<file path="config.mk">
export PLATFORM = asap7
export DESIGN_NAME = order_n_pipe
export DESIGN_NICKNAME = d
export VERILOG_FILES = /design/src/rtl/order_n_pipe.sv
export SDC_FILE = /design/constraint.sdc
export NUM_CORES = 1
export LEC_CHECK = 0
export BUFFER_PORTS_ARGS = -buffer_cell BUFx3_ASAP7_75t_R
export CORE_MARGIN = 1
export CORE_UTILIZATION = 50
export CORNER = BC
export CTS_CLUSTER_DIAMETER = 40
export DETAILED_ROUTE_END_ITERATION = 12
export GPL_ROUTABILITY_DRIVEN = 1
export HOLD_SLACK_MARGIN = 10.0
export MAX_ROUTING_LAYER = M5
export PLACE_DENSITY = 0.71
export SLEW_MARGIN = 20
export SYNTH_ARGS = -nofsm -noshare
export SYNTH_HDL_FRONTEND = slang
export SYNTH_SLANG_ARGS = --single-unit
</file>
<file path="constraint.sdc">
# times in ps, capacitances in fF
create_clock -name clock -period 330 [get_ports clock]
set_input_delay 16.5 -clock clock [delete_from_list [all_inputs] [get_ports clock]]
set_output_delay 16.5 -clock clock [all_outputs]
set_load 2 [all_outputs]
</file>
<file path="src/rtl/order_n_pipe.sv">
`default_nettype none
// ============================================================================
// Module   : order_n_pipe
// Brief    : Three-stage pipelined NUM-input sorter with valid/ready flow
//            control, per-vector ascending/descending mode, stable ties and
//            source-index outputs.
// Revision : 1.0 - initial release
// ============================================================================
module order_n_pipe #(
  parameter int DSIZE = 8,
  parameter int NUM   = 4,
  parameter int IDXW  = $clog2(NUM)
) (
  input  logic                  clock,
  input  logic                  rst_n,
  input  logic                  in_valid,
  output logic                  in_ready,
  input  logic                  descend,
  input  logic [NUM*DSIZE-1:0]  indata,
  output logic                  out_valid,
  input  logic                  out_ready,
  output logic [NUM*DSIZE-1:0]  outdata,
  output logic [NUM*IDXW-1:0]   outidx
);

  // Stage 1: captured input vector
  logic                 s1_valid_q, s1_valid_d;
  logic                 s1_desc_q,  s1_desc_d;
  logic [NUM*DSIZE-1:0] s1_data_q,  s1_data_d;

  // Stage 2: data plus per-element rank
  logic                 s2_valid_q, s2_valid_d;
  logic [NUM*DSIZE-1:0] s2_data_q,  s2_data_d;
  logic [NUM*IDXW-1:0]  s2_rank_q,  s2_rank_d;

  // Stage 3: scattered (sorted) output
  logic                 out_valid_q, out_valid_d;
  logic [NUM*DSIZE-1:0] outdata_q,   outdata_d;
  logic [NUM*IDXW-1:0]  outidx_q,    outidx_d;

  // Pairwise precedence and derived ranks for the stage-1 vector
  logic [NUM-1:0]       prec [NUM];   // prec[i][j]: element i sorts before j
  logic [IDXW-1:0]      rank_acc;
  logic [NUM*IDXW-1:0]  rank_w;

  logic en;

  // The whole pipe moves together; it only stalls on an unaccepted output.
  assign en       = !out_valid_q || out_ready;
  assign in_ready = en && rst_n;

  assign out_valid = out_valid_q;
  assign outdata   = outdata_q;
  assign outidx    = outidx_q;

  // One comparator per unordered pair; the lower index wins ties in both modes.
  always_comb begin
    for (int i = 0; i < NUM; i++) begin
      prec[i] = '0;
    end
    for (int i = 0; i < NUM; i++) begin
      for (int j = i + 1; j < NUM; j++) begin
        prec[i][j] = s1_desc_q ? (s1_data_q[i*DSIZE +: DSIZE] >= s1_data_q[j*DSIZE +: DSIZE])
                               : (s1_data_q[i*DSIZE +: DSIZE] <= s1_data_q[j*DSIZE +: DSIZE]);
        prec[j][i] = !prec[i][j];
      end
    end
  end

  // Rank of element i = how many other elements sort ahead of it.
  always_comb begin
    rank_w   = '0;
    rank_acc = '0;
    for (int i = 0; i < NUM; i++) begin
      rank_acc = '0;
      for (int j = 0; j < NUM; j++) begin
        if ((j != i) && prec[j][i]) begin
          rank_acc = rank_acc + IDXW'(1);
        end
      end
      rank_w[i*IDXW +: IDXW] = rank_acc;
    end
  end

  // Next-state for all stages: hold by default, advance together when enabled.
  always_comb begin
    s1_valid_d  = s1_valid_q;
    s1_desc_d   = s1_desc_q;
    s1_data_d   = s1_data_q;
    s2_valid_d  = s2_valid_q;
    s2_data_d   = s2_data_q;
    s2_rank_d   = s2_rank_q;
    out_valid_d = out_valid_q;
    outdata_d   = outdata_q;
    outidx_d    = outidx_q;
    if (en) begin
      s1_valid_d  = in_valid;
      s1_desc_d   = descend;
      s1_data_d   = indata;
      s2_valid_d  = s1_valid_q;
      s2_data_d   = s1_data_q;
      s2_rank_d   = rank_w;
      out_valid_d = s2_valid_q;
      // Ranks are a permutation, so every output slot is written exactly once.
      // Bubbles leave the previous result in place.
      if (s2_valid_q) begin
        for (int i = 0; i < NUM; i++) begin
          outdata_d[int'(s2_rank_q[i*IDXW +: IDXW])*DSIZE +: DSIZE] = s2_data_q[i*DSIZE +: DSIZE];
          outidx_d[int'(s2_rank_q[i*IDXW +: IDXW])*IDXW +: IDXW]    = IDXW'(i);
        end
      end
    end
  end

  // Pipeline registers with synchronous active-low clear.
  always_ff @(posedge clock) begin
    if (!rst_n) begin
      s1_valid_q  <= 1'b0;
      s1_desc_q   <= 1'b0;
      s1_data_q   <= '0;
      s2_valid_q  <= 1'b0;
      s2_data_q   <= '0;
      s2_rank_q   <= '0;
      out_valid_q <= 1'b0;
      outdata_q   <= '0;
      outidx_q    <= '0;
    end else begin
      s1_valid_q  <= s1_valid_d;
      s1_desc_q   <= s1_desc_d;
      s1_data_q   <= s1_data_d;
      s2_valid_q  <= s2_valid_d;
      s2_data_q   <= s2_data_d;
      s2_rank_q   <= s2_rank_d;
      out_valid_q <= out_valid_d;
      outdata_q   <= outdata_d;
      outidx_q    <= outidx_d;
    end
  end

endmodule
`default_nettype wire

</file>
==> run metrics, run 1 <==
Sink Count 116; Yosys reg bits 116; Post-Synthesis Cell Area 109 sq um; Peak VDD IR 5020 uV; worst setup margin 71.8 ps; Int Pwr 1.40 mW; Max stage delay on crit path 63 ps; H-tree depth 4; register share of total power 32.7%; CTS clk-pin slew, worst paths 11 ps; I/O pins 79; via/cell ratio 7.67; Num CTS Buffers 17; Worst path slowest cell DFFHQNx1; area grow syn2layout 14.6%; TritonCTS clock tree done; first-pass GRT wire length 3.78 mm; top cell type by total area after synthesis DFFHQNx1; P_leak 82.5 nW; total die area 282 sq um; Root Buffer BUFx4; Top delay family on crit path compound AO/OA/AOI/OAI gates; status completed; critical path, cell by cell XNOR2x1, OA211x2, OA211x2, AO21x2, AO21x2, OR3x1, AND4x2, AOI211x1; # Max-Cap Violations 0; crit start category register; Hold-fix buffers, CTS 71; Final Wtd Congestion 0.676; Final Hold Viols 0; antenna diode count 0; clock skew 3.62 ps; Synth area leaders DFFHQNx1 (31%), OA211x2 (11%), NAND2x1 (6.1%), AO21x1 (5.6%), BUFx2 (3.5%); Clock Path Buffers 2; Gate power share 32.7%; DRT iter0 DRCs 286; worst path buffer plus inverter count 0; Synth Flop Type DFFHQNx1; required time worst endpoint 381 ps; Initial Utilization 50.8%; Post-Route WL 2.44 mm; DRC viols 0; GRT Residual Overflow 0; WS Path Type register to register; Final Max Tran Viols 0; max frequency 3.87 GHz; DR pass1 iterations 4; wire per inst 2.24 um; # rows 54; Die H 16.8 um; remaining antenna violation count 0; Total Routing Usage GR 13.6%; number of global-route vias before repair 7,398; PD cells 16,200 nW/um^2; Total Nets Final 1,004; Yosys top cell area share 31.0%; post-layout minimum cycle time 258 ps; share of layout cells above drive strength 1 48.6%; syn nets 896; Sw Pwr 0.630 mW; Crit Path Max Fanout 10; fin crit share 78.2%; Synth Warn # 1; Worst Hold Class input port to register; Area after DPL 114 sq um; Avg Cell Area, Syn 0.127 sq um; max_slew headroom 50.5%; clock power share 34.6%; worst skew pair latency 63 ps; Die W 16.8 um; postcts setup bufs 0; largest net degree at the start of global routing 76; CORE AREA 215 sq um; post_cts resized 0; Least-Margin Pin Slew 158 ps; Gate Count Post-Synth 859; design area 125 sq um; IO buf count 78; Fin Setup TNS 0 ps; Sw Ratio 31.0%; Synth async-reset ratio 0%; sequential share of the synthesized area 31.0%; placed wire-length estimate 1.76 mm; nature of the critical path endpoint register; Place WS 74.4 ps; final setup fails 0; post-synth cell types 42; WP data arrival 309 ps; RSZ-0062 raised after global routing no; vias 8,340
[final cells by class]
type | instances | area (sq um)
Fill cell | 1127 | 89.8
Multi-Input combinational cell | 586 | 65.7
Sequential cell | 116 | 33.8
Timing Repair Buffer | 159 | 12.9
Clock buffer | 28 | 5.54
Inverter | 87 | 3.83
Tap cell | 108 | 3.15
Clock inverter | 3 | 0.277
[cells in the mapped netlist (2+ instances only)]
library cell / number
NAND3x1: 2
BUFx8: 2
OAI21x1: 8
AO221x1: 6
DFFHQNx1: 116
AO21x2: 5
OR3x1: 7
XNOR2x1: 7
AOI22x1: 7
AO211x2: 4
AND3x1: 29
OA211x2: 103
BUFx6f: 7
AOI211x1: 21
AND4x1: 4
OR4x1: 7
BUFx2: 52
XNOR2x2: 10
XOR2x2: 20
AND2x2: 34
AO32x1: 5
BUFx3: 8
NOR2x1: 14
MAJx2: 4
AO21x1: 70
NAND2x1: 76
INVx2: 2
OAI22x1: 7
AO221x2: 2
AOI21x1: 21
OR2x2: 40
INVx1: 85
AO22x1: 9
OA222x2: 21
OA21x2: 37
[layer usage]
metal  routed length (um)  global-route usage (%)  up-vias  part of all wire (%)
M4                    194                    2.91       64                   8.0
M5                     58                    2.43        0                   2.4
M7                      0                       -        -                     0
M1                      -                       -     3281                     -
M2                    990                    24.7     4522                    41
M3                   1190                    20.7      473                    49
M6                      0                       -        0                     0
[metrics by stage]
step           total power [mW]  hold slack [ps]  util, %  cells
2_1_floorplan              1.24             28.0        -    859
3_3_place_gp               1.32             44.6     53.1    985
3_5_place_dp               1.32             45.1     53.1    985
4_1_cts                    2.03             12.3     58.2   1087
5_1_grt                    2.08             11.2     58.2   1087
6_report                   2.03             13.4     58.2   1087
[flip-flops by register name, summed over array words and instances, names as in the netlist]
name        flops
out_valid       1
outdata        32
outidx          8
s1_data_q      32
s1_desc_q       1
s1_valid_q      1
s2_data_q      32
s2_rank_q       8
s2_valid_q      1
[worst paths after layout]
kind / start / slack (ps) / to / cells past startpoint
worst max-delay path: s1_data_q[23] / 72 / s2_rank_q[4] / 8
worst min-delay path: indata[3] / 13 / s1_data_q[3] / 5
worst max register to register: s1_data_q[23] / 72 / s2_rank_q[4] / 8
worst min register to register: s2_valid_q / 46 / out_valid / 1
[cells by family (layout without fill, tap and decap cells)]
kind of cell,count (synthesis),after routing,share of synthesized area (%)
AOI/OAI and AO/OA,329,329,36.4
xor gates and xnor gates,37,37,5.53
adders and majority gates,4,4,0.481
buffers and inverters,157,277,8.97
DFF,116,116,31.0
and+or+nand+nor,216,216,17.7
[placed cells by master (no fill, tap or decap), types with 29 or more instances in the layout]
master    synthesis  routed
AND3x1           29      29
BUFx2            52      74
NAND2x1          76      76
INVx1            85      85
BUFx3             8      88
OR2x2            40      40
DFFHQNx1        116     116
OA211x2         103     103
AND2x2           34      34
OA21x2           37      37
AO21x1           70      70
[tightest hold or removal path: cells and delay by family]
kind	cells	cell delay (ps)
buffers and inverters	3	33
AO/OA/AOI/OAI	1	23
AND/OR/NAND/NOR	1	15
[power groups by stage]
stage | clock (mW) | combinational [mW] | sequential (mW)
2_1_floorplan | 0 | 0.601 | 0.644
3_3_place_gp | 0 | 0.640 | 0.678
3_5_place_dp | 0 | 0.641 | 0.678
4_1_cts | 0.708 | 0.661 | 0.663
5_1_grt | 0.726 | 0.690 | 0.667
6_report | 0.704 | 0.665 | 0.664
Power figures use the tool's default switching activity.
==> inputs of run 2 (changes only) <==
--- a/config.mk
+++ b/config.mk
@@ -14,7 +14,7 @@
 export GPL_ROUTABILITY_DRIVEN = 1
 export HOLD_SLACK_MARGIN = 10.0
 export MAX_ROUTING_LAYER = M5
-export PLACE_DENSITY = 0.71
+export PLACE_DENSITY = 0.73
 export SLEW_MARGIN = 20
 export SYNTH_ARGS = -nofsm -noshare
 export SYNTH_HDL_FRONTEND = slang
==> constraint.sdc (replaced) <==
# times in ps, capacitances in fF
create_clock -name clock -period 230 [get_ports clock]
set_input_delay 11.5 -clock clock [delete_from_list [all_inputs] [get_ports clock]]
set_output_delay 11.5 -clock clock [all_outputs]
set_load 2 [all_outputs]
==> run 2 against run 1 <==
The run now ends with setup timing unresolved. Critical endpoint is now s2_rank_q[2]. Global-route usage increased by 1.1 points. Critical path depth unchanged. First-iteration DRC count is 19% higher. Highest routed layer unchanged. Wire length grew 8.3%. Largest power group is now combinational logic. Combinational power up 67%. Worst setup slack lost 81 ps. Register-to-register slack lost 81 ps. Sequential share of layout area fell by 2.5 points. Worst hold slack barely moved. Count of clock-buffer cells in the layout stayed put.
==> run metrics, run 2 (same netlist as run 1, synthesis figures left out) <==
Final Wtd Congestion 0.681 (+0.69%); worst path buffer plus inverter count 0 (unchanged); DRC viols 0 (unchanged); Filler cells 1,092 (-3.1%); Area after DPL 122 sq um (+6.8%); Total Nets Final 1,159 (+15%); Peak VDD IR 7380 uV (+47%); Worst path slowest cell DFFHQNx2; I/O pins 79 (unchanged); failing checks setup timing; Sink Count 116 (unchanged); crit start category register; worst setup margin -9.45 ps (-81.3 ps); DR pass1 iterations 4 (unchanged); Crit Path Max Fanout 4 (-6); # Max-Cap Violations 0 (unchanged); reg-to-reg slack, setup -9 ps (-81 ps); number of global-route vias before repair 8,187 (+11%); Max stage delay on crit path 50 ps (-13 ps); share of layout cells above drive strength 1 56.3% (+7.7 points); Num CTS Buffers 17 (unchanged); Least-Margin Pin Slew 117 ps (-41.4 ps); GRT Residual Overflow 0 (unchanged); critical path, cell by cell XNOR2x2, OA211x2, OA211x2, AO21x1, AO21x2, OA21x2, OA21x2, AO221x2; WP data arrival 297 ps (-12 ps); Total Routing Usage GR 14.7% (+1.1 points); # rows 54 (unchanged); Final Max Tran Viols 0 (unchanged); largest net degree at the start of global routing 83 (+9.2%); Initial Utilization 50.8% (unchanged); Post-Route WL 2.64 mm (+8.3%); P_leak 94.0 nW (+14%); Place WS -8.86 ps (-83.3 ps); Worst Hold Class input port to register; first-pass GRT wire length 4.07 mm (+7.7%); PD cells 21,400 nW/um^2 (+32%); Int Pwr 2.04 mW (+45%); final setup fails 7 (+7); H-tree depth 4 (unchanged); remaining antenna violation count 0 (unchanged); fin crit share 104% (+26 points); commonest non-fill, non-tap cells in the layout BUFx3 (163), BUFx2 (140), DFFHQNx1 (111), OA211x2 (103), INVx1 (85); Final Util 64.2% (+6.0 points); design area 138 sq um (+10%); wire per inst 2.13 um (-5.1%); total die area 282 sq um (unchanged); status complete, but fails checks; Final Hold Viols 0 (unchanged); max_slew headroom 63.4% (+13 points); Die W 16.8 um (unchanged); CORE AREA 215 sq um (unchanged); Sw Ratio 31.0% (about the same); Sw Pwr 0.916 mW (+45%); Clock Path Buffers 2 (unchanged); post-layout minimum cycle time 239 ps (-18.7 ps); required time worst endpoint 288 ps (-93 ps); placed wire-length estimate 1.82 mm (+3.0%); area grow syn2layout 26.4%; clock skew 6.93 ps (+3.32 ps); DRT iter0 DRCs 340 (+19%); WS Path Type register to register; via/cell ratio 7.37 (-4.0%); vias 9,137 (+9.6%); worst skew pair latency 65 ps (+2 ps); commonest non-fill, non-tap cell in the layout BUFx3; Die H 16.8 um (unchanged); WHS 13.4 ps (-0.0179 ps); antenna diode count 0 (unchanged); RSZ-0062 raised after global routing yes; max frequency 4.18 GHz (+7.8%); IO buf count 78 (unchanged); nature of the critical path endpoint register; Gate power share 37.5% (+4.8 points); Root Buffer BUFx4; CTS clk-pin slew, worst paths 12 ps (about the same); Top delay family on crit path compound AO/OA/AOI/OAI gates; Final Power 2.96 mW (+45%); TritonCTS clock tree done; register share of total power 31.4% (-1.3 points); clock power share 31.0% (-3.6 points)
run 2: cell count changes in the layout (fill, tap and decap cells not counted), sizes merged:
| cell | previous run | this run |
|---|---|---|
| BUF | 187 | 342 |
| INV | 90 | 88 |
run 2: path summary, 6_finish.rpt:
path,endpoint,depth (start not counted),startpoint
setup / recovery,s2_rank_q[2],8,s1_data_q[6]
hold / removal,outidx[3],6,out_ready
setup reg to reg,s2_rank_q[2],8,s1_data_q[6]
hold reg to reg,outdata[7],2,outdata[7]
run 2: layout make-up:
| class | count | area, sq um | share of cell area, % |
|---|---|---|---|
| well taps | 108 | 3.15 | 2.28 |
| clock buffers | 28 | 5.12 | 3.71 |
| multi-input cells | 586 | 65.9 | 47.7 |
| flip-flops and latches | 116 | 33.9 | 24.6 |
| inverters | 87 | 3.83 | 2.78 |
| clock inverters | 1 | 0.0729 | 0.0528 |
| repair buffers | 314 | 26.1 | 18.9 |
run 2: per-stage QoR:
| stage | instances | setup TNS, ps |
|---|---|---|
| global placement | 1068 | -18.6 |
| global route | 1240 | -62.0 |
| CTS | 1238 | -19.3 |
| floorplan | 859 | -7.34 |
| detailed placement | 1068 | -32.1 |
| finish | 1240 | -36.2 |
run 2: repair_timing:
item                                    4_1_cts  5_1_grt
pin swaps                                    11        8
hold endpoints to repair                     44        0
hold buffers                                138        0
endpoints found under the setup margin        8        8
setup buffers                                 3        2
gates resized for setup                       5        6
run 2: tightest hold or removal path: stages:
cell	delay [ps]
BUFx2	11
BUFx3	12
NOR2x2	8
OR2x2	20
AO21x1	14
AOI21x1	6
run 2: power groups by stage:
stage / logic [mW] / registers, mW / clock network, mW
2_1_floorplan: 0.862 / 0.924 / 0
3_3_place_gp: 1.02 / 0.948 / 0
3_5_place_dp: 1.03 / 0.949 / 0
4_1_cts: 1.09 / 0.928 / 0.920
5_1_grt: 1.15 / 0.932 / 0.946
6_report: 1.11 / 0.929 / 0.918
run 2: per-layer routing:
| layer | wire [um] | up-vias | global-route usage [%] |
|---|---|---|---|
| M7 | 0 | - | - |
| M6 | 0 | 0 | - |
| M5 | 84 | 0 | 3.27 |
| M4 | 241 | 87 | 2.81 |
| M3 | 1320 | 563 | 23.4 |
| M2 | 990 | 4899 | 25.3 |
| M1 | - | 3588 | - |
==> inputs of run 3 (changes only) <==
--- a/config.mk
+++ b/config.mk
@@ -7,14 +7,14 @@
 export LEC_CHECK = 0
 export BUFFER_PORTS_ARGS = -buffer_cell BUFx3_ASAP7_75t_R
 export CORE_MARGIN = 1
-export CORE_UTILIZATION = 50
+export CORE_UTILIZATION = 41
 export CORNER = BC
 export CTS_CLUSTER_DIAMETER = 40
 export DETAILED_ROUTE_END_ITERATION = 12
 export GPL_ROUTABILITY_DRIVEN = 1
 export HOLD_SLACK_MARGIN = 10.0
 export MAX_ROUTING_LAYER = M5
-export PLACE_DENSITY = 0.73
+export PLACE_DENSITY = 0.63
 export SLEW_MARGIN = 20
 export SYNTH_ARGS = -nofsm -noshare
 export SYNTH_HDL_FRONTEND = slang
==> run 3 against run 2 <==
The run still ends with setup timing unresolved. Clock skew shrank 1.8 ps. Worst hold slack lost 1.3 ps. Final cell count grew 0.65%. First-iteration DRC count shrank 10%. Core utilization shrank 11 points.
==> run metrics, run 3 (same netlist as run 1, synthesis figures left out) <==
status complete, but fails checks; failing checks setup timing; worst setup margin -5.85 ps (+3.60 ps); Filler cells 1,331 (+22%); area grow syn2layout 27.6%; Worst Setup EP s2_rank_q[2]; commonest non-fill, non-tap cell in the layout BUFx3; DR pass1 iterations 4 (unchanged); # Max-Cap Violations 0 (unchanged); nature of the critical path endpoint register; H-tree depth 4 (unchanged); first-pass GRT wire length 4.05 mm (-0.59%); WS Path Type register to register; Max stage delay on crit path 50 ps (about the same); Worst path slowest cell DFFHQNx2; Final Max Tran Viols 0 (unchanged); RSZ-0062 raised after global routing yes; M4 routed wirelength 187 um (-22%); vias 8,851 (-3.1%); share of layout cells above drive strength 1 56.3% (about the same); Area after DPL 122 sq um (about the same); Worst Hold Class input port to register; TritonCTS clock tree done; clock skew 5.18 ps (-1.75 ps); Final Wtd Congestion 0.695 (+2.1%); Die H 18.3 um (+9.2%); M2 WL 1.08 mm (+8.6%); via/cell ratio 7.09 (-3.8%); crit start category register; Die W 18.3 um (+9.2%); reg-to-reg slack, setup -6 ps (+4 ps); design area 139 sq um (+0.90%); DRT iter0 DRCs 306 (-10%); final setup fails 5 (-2); DRC viols 0 (unchanged); worst skew pair latency 64 ps (about the same); Sink Count 116 (unchanged); fin crit share 103% (-1.6 points); max frequency 4.24 GHz (+1.5%); antenna diode count 0 (unchanged); largest net degree at the start of global routing 79 (-4.8%); worst r2r dst s2_rank_q[2]; max_slew headroom 41.2% (-22 points); CTS clk-pin slew, worst paths 11 ps (about the same); required time worst endpoint 288 ps (about the same); Peak VDD IR 10,700 uV (+45%); IO buf count 78 (unchanged); Initial Utilization 41.5% (-9.3 points); Final Hold Viols 0 (unchanged); Clock Path Buffers 2 (unchanged); Post-Route WL 2.60 mm (-1.3%); CORE AREA 263 sq um (+23%); Root Buffer BUFx4; Total Routing Usage GR 12.1% (-2.6 points); post-layout minimum cycle time 236 ps (-3.60 ps); Crit Path Max Fanout 4 (unchanged); critical path, cell by cell XNOR2x2, OA211x2, OA211x2, AO21x1, AO21x2, OA21x2, OA21x2, AO221x2; remaining antenna violation count 0 (unchanged); WP data arrival 294 ps (-3 ps); commonest non-fill, non-tap cells in the layout BUFx3 (161), BUFx2 (137), DFFHQNx1 (109), OA211x2 (103), INVx1 (85); Place WS -9.51 ps (-0.643 ps); PD cells 22,800 nW/um^2 (+6.3%); placed wire-length estimate 1.92 mm (+5.8%); total die area 336 sq um (+19%); number of global-route vias before repair 7,967 (-2.7%); launch point of the worst path s1_data_q[6]; Least-Margin Pin Slew 188 ps (+71.0 ps); Max Used Layer M5; # rows 60 (+11%); wire per inst 2.09 um (-1.9%); Total Nets Final 1,152 (-0.60%); Worst Reg2Reg Path Length in Cells 8 (unchanged); I/O pins 79 (unchanged); Num CTS Buffers 17 (unchanged); reg2reg start s1_data_q[6]; P_leak 95.2 nW (+1.2%); routed wl M3 1.28 mm (-3.0%); GRT Residual Overflow 0 (unchanged)
run 3: changes by cell type in the layout (fill, tap and decap cells not counted), sizes merged:
cell,before,now
BUF,342,334
INV,88,92
run 3: area by class of cell:
cell class	instances	area (sq um)	share of cell area, %
Timing Repair Buffer	307	25.5	18.3
Clock inverter	5	0.452	0.324
Tap cell	120	3.50	2.51
Multi-Input combinational cell	586	65.9	47.3
Inverter	87	3.83	2.75
Clock buffer	27	6.20	4.45
Sequential cell	116	33.9	24.4
run 3: worst max-delay path: cells and delay by family, from the launching register on:
| family | cells | cell delay, ps |
|---|---|---|
| xor+xnor | 1 | 27 |
| compound gates | 7 | 152 |
| flops | 1 | 50 |
run 3: metal layers:
layer	global-route usage [%]	vias to the layer above
M7	-	-
M6	-	0
M5	2.12	0
M4	2.19	61
M3	18.8	436
M2	22.2	4778
M1	-	3576
run 3: through the flow:
stage | power [mW] | utilization (%) | setup TNS (ps) | hold slack, ps | instances
final | 3.17 | 52.9 | -16.5 | 12.1 | 1248
after global routing | 3.25 | 52.9 | -46.3 | 11.0 | 1248
after CTS | 3.17 | 52.8 | -19.8 | 10.6 | 1247
after detailed placement | 1.98 | 46.4 | -45.3 | 44.4 | 1078
after global placement | 1.98 | 46.4 | -29.9 | 43.9 | 1078
after floorplan | 1.79 | - | -7.34 | 23.0 | 859
run 3: timing repair:
item | 4_1_cts | 5_1_grt
setup endpoints to repair | 8 | 8
setup buffers | 2 | 1
endpoints found under the hold margin | 49 | 0
hold buffers | 135 | 0
pin swaps | 8 | 7
gates resized for setup | 7 | 7
run 3: where the power goes:
| part | leakage [nW] | internal (mW) | switching (mW) |
|---|---|---|---|
| clock network | 6.38 | 0.783 | 0.358 |
| logic | 69.7 | 0.583 | 0.513 |
| registers | 19.1 | 0.851 | 0.0836 |
| total | 95.2 | 2.22 | 0.954 |
run 3: how the worst min path moves through the flow:
stage | from | cells after the start | to | slack, ps
after CTS | out_ready | 6 | outidx[3] | 11
final | out_ready | 6 | outidx[3] | 12
after floorplan | rst_n | 2 | outidx[3] | 23
after global placement | s2_valid_q | 1 | out_valid | 44
after global routing | out_ready | 6 | outidx[3] | 11
after detailed placement | s2_valid_q | 1 | out_valid | 44
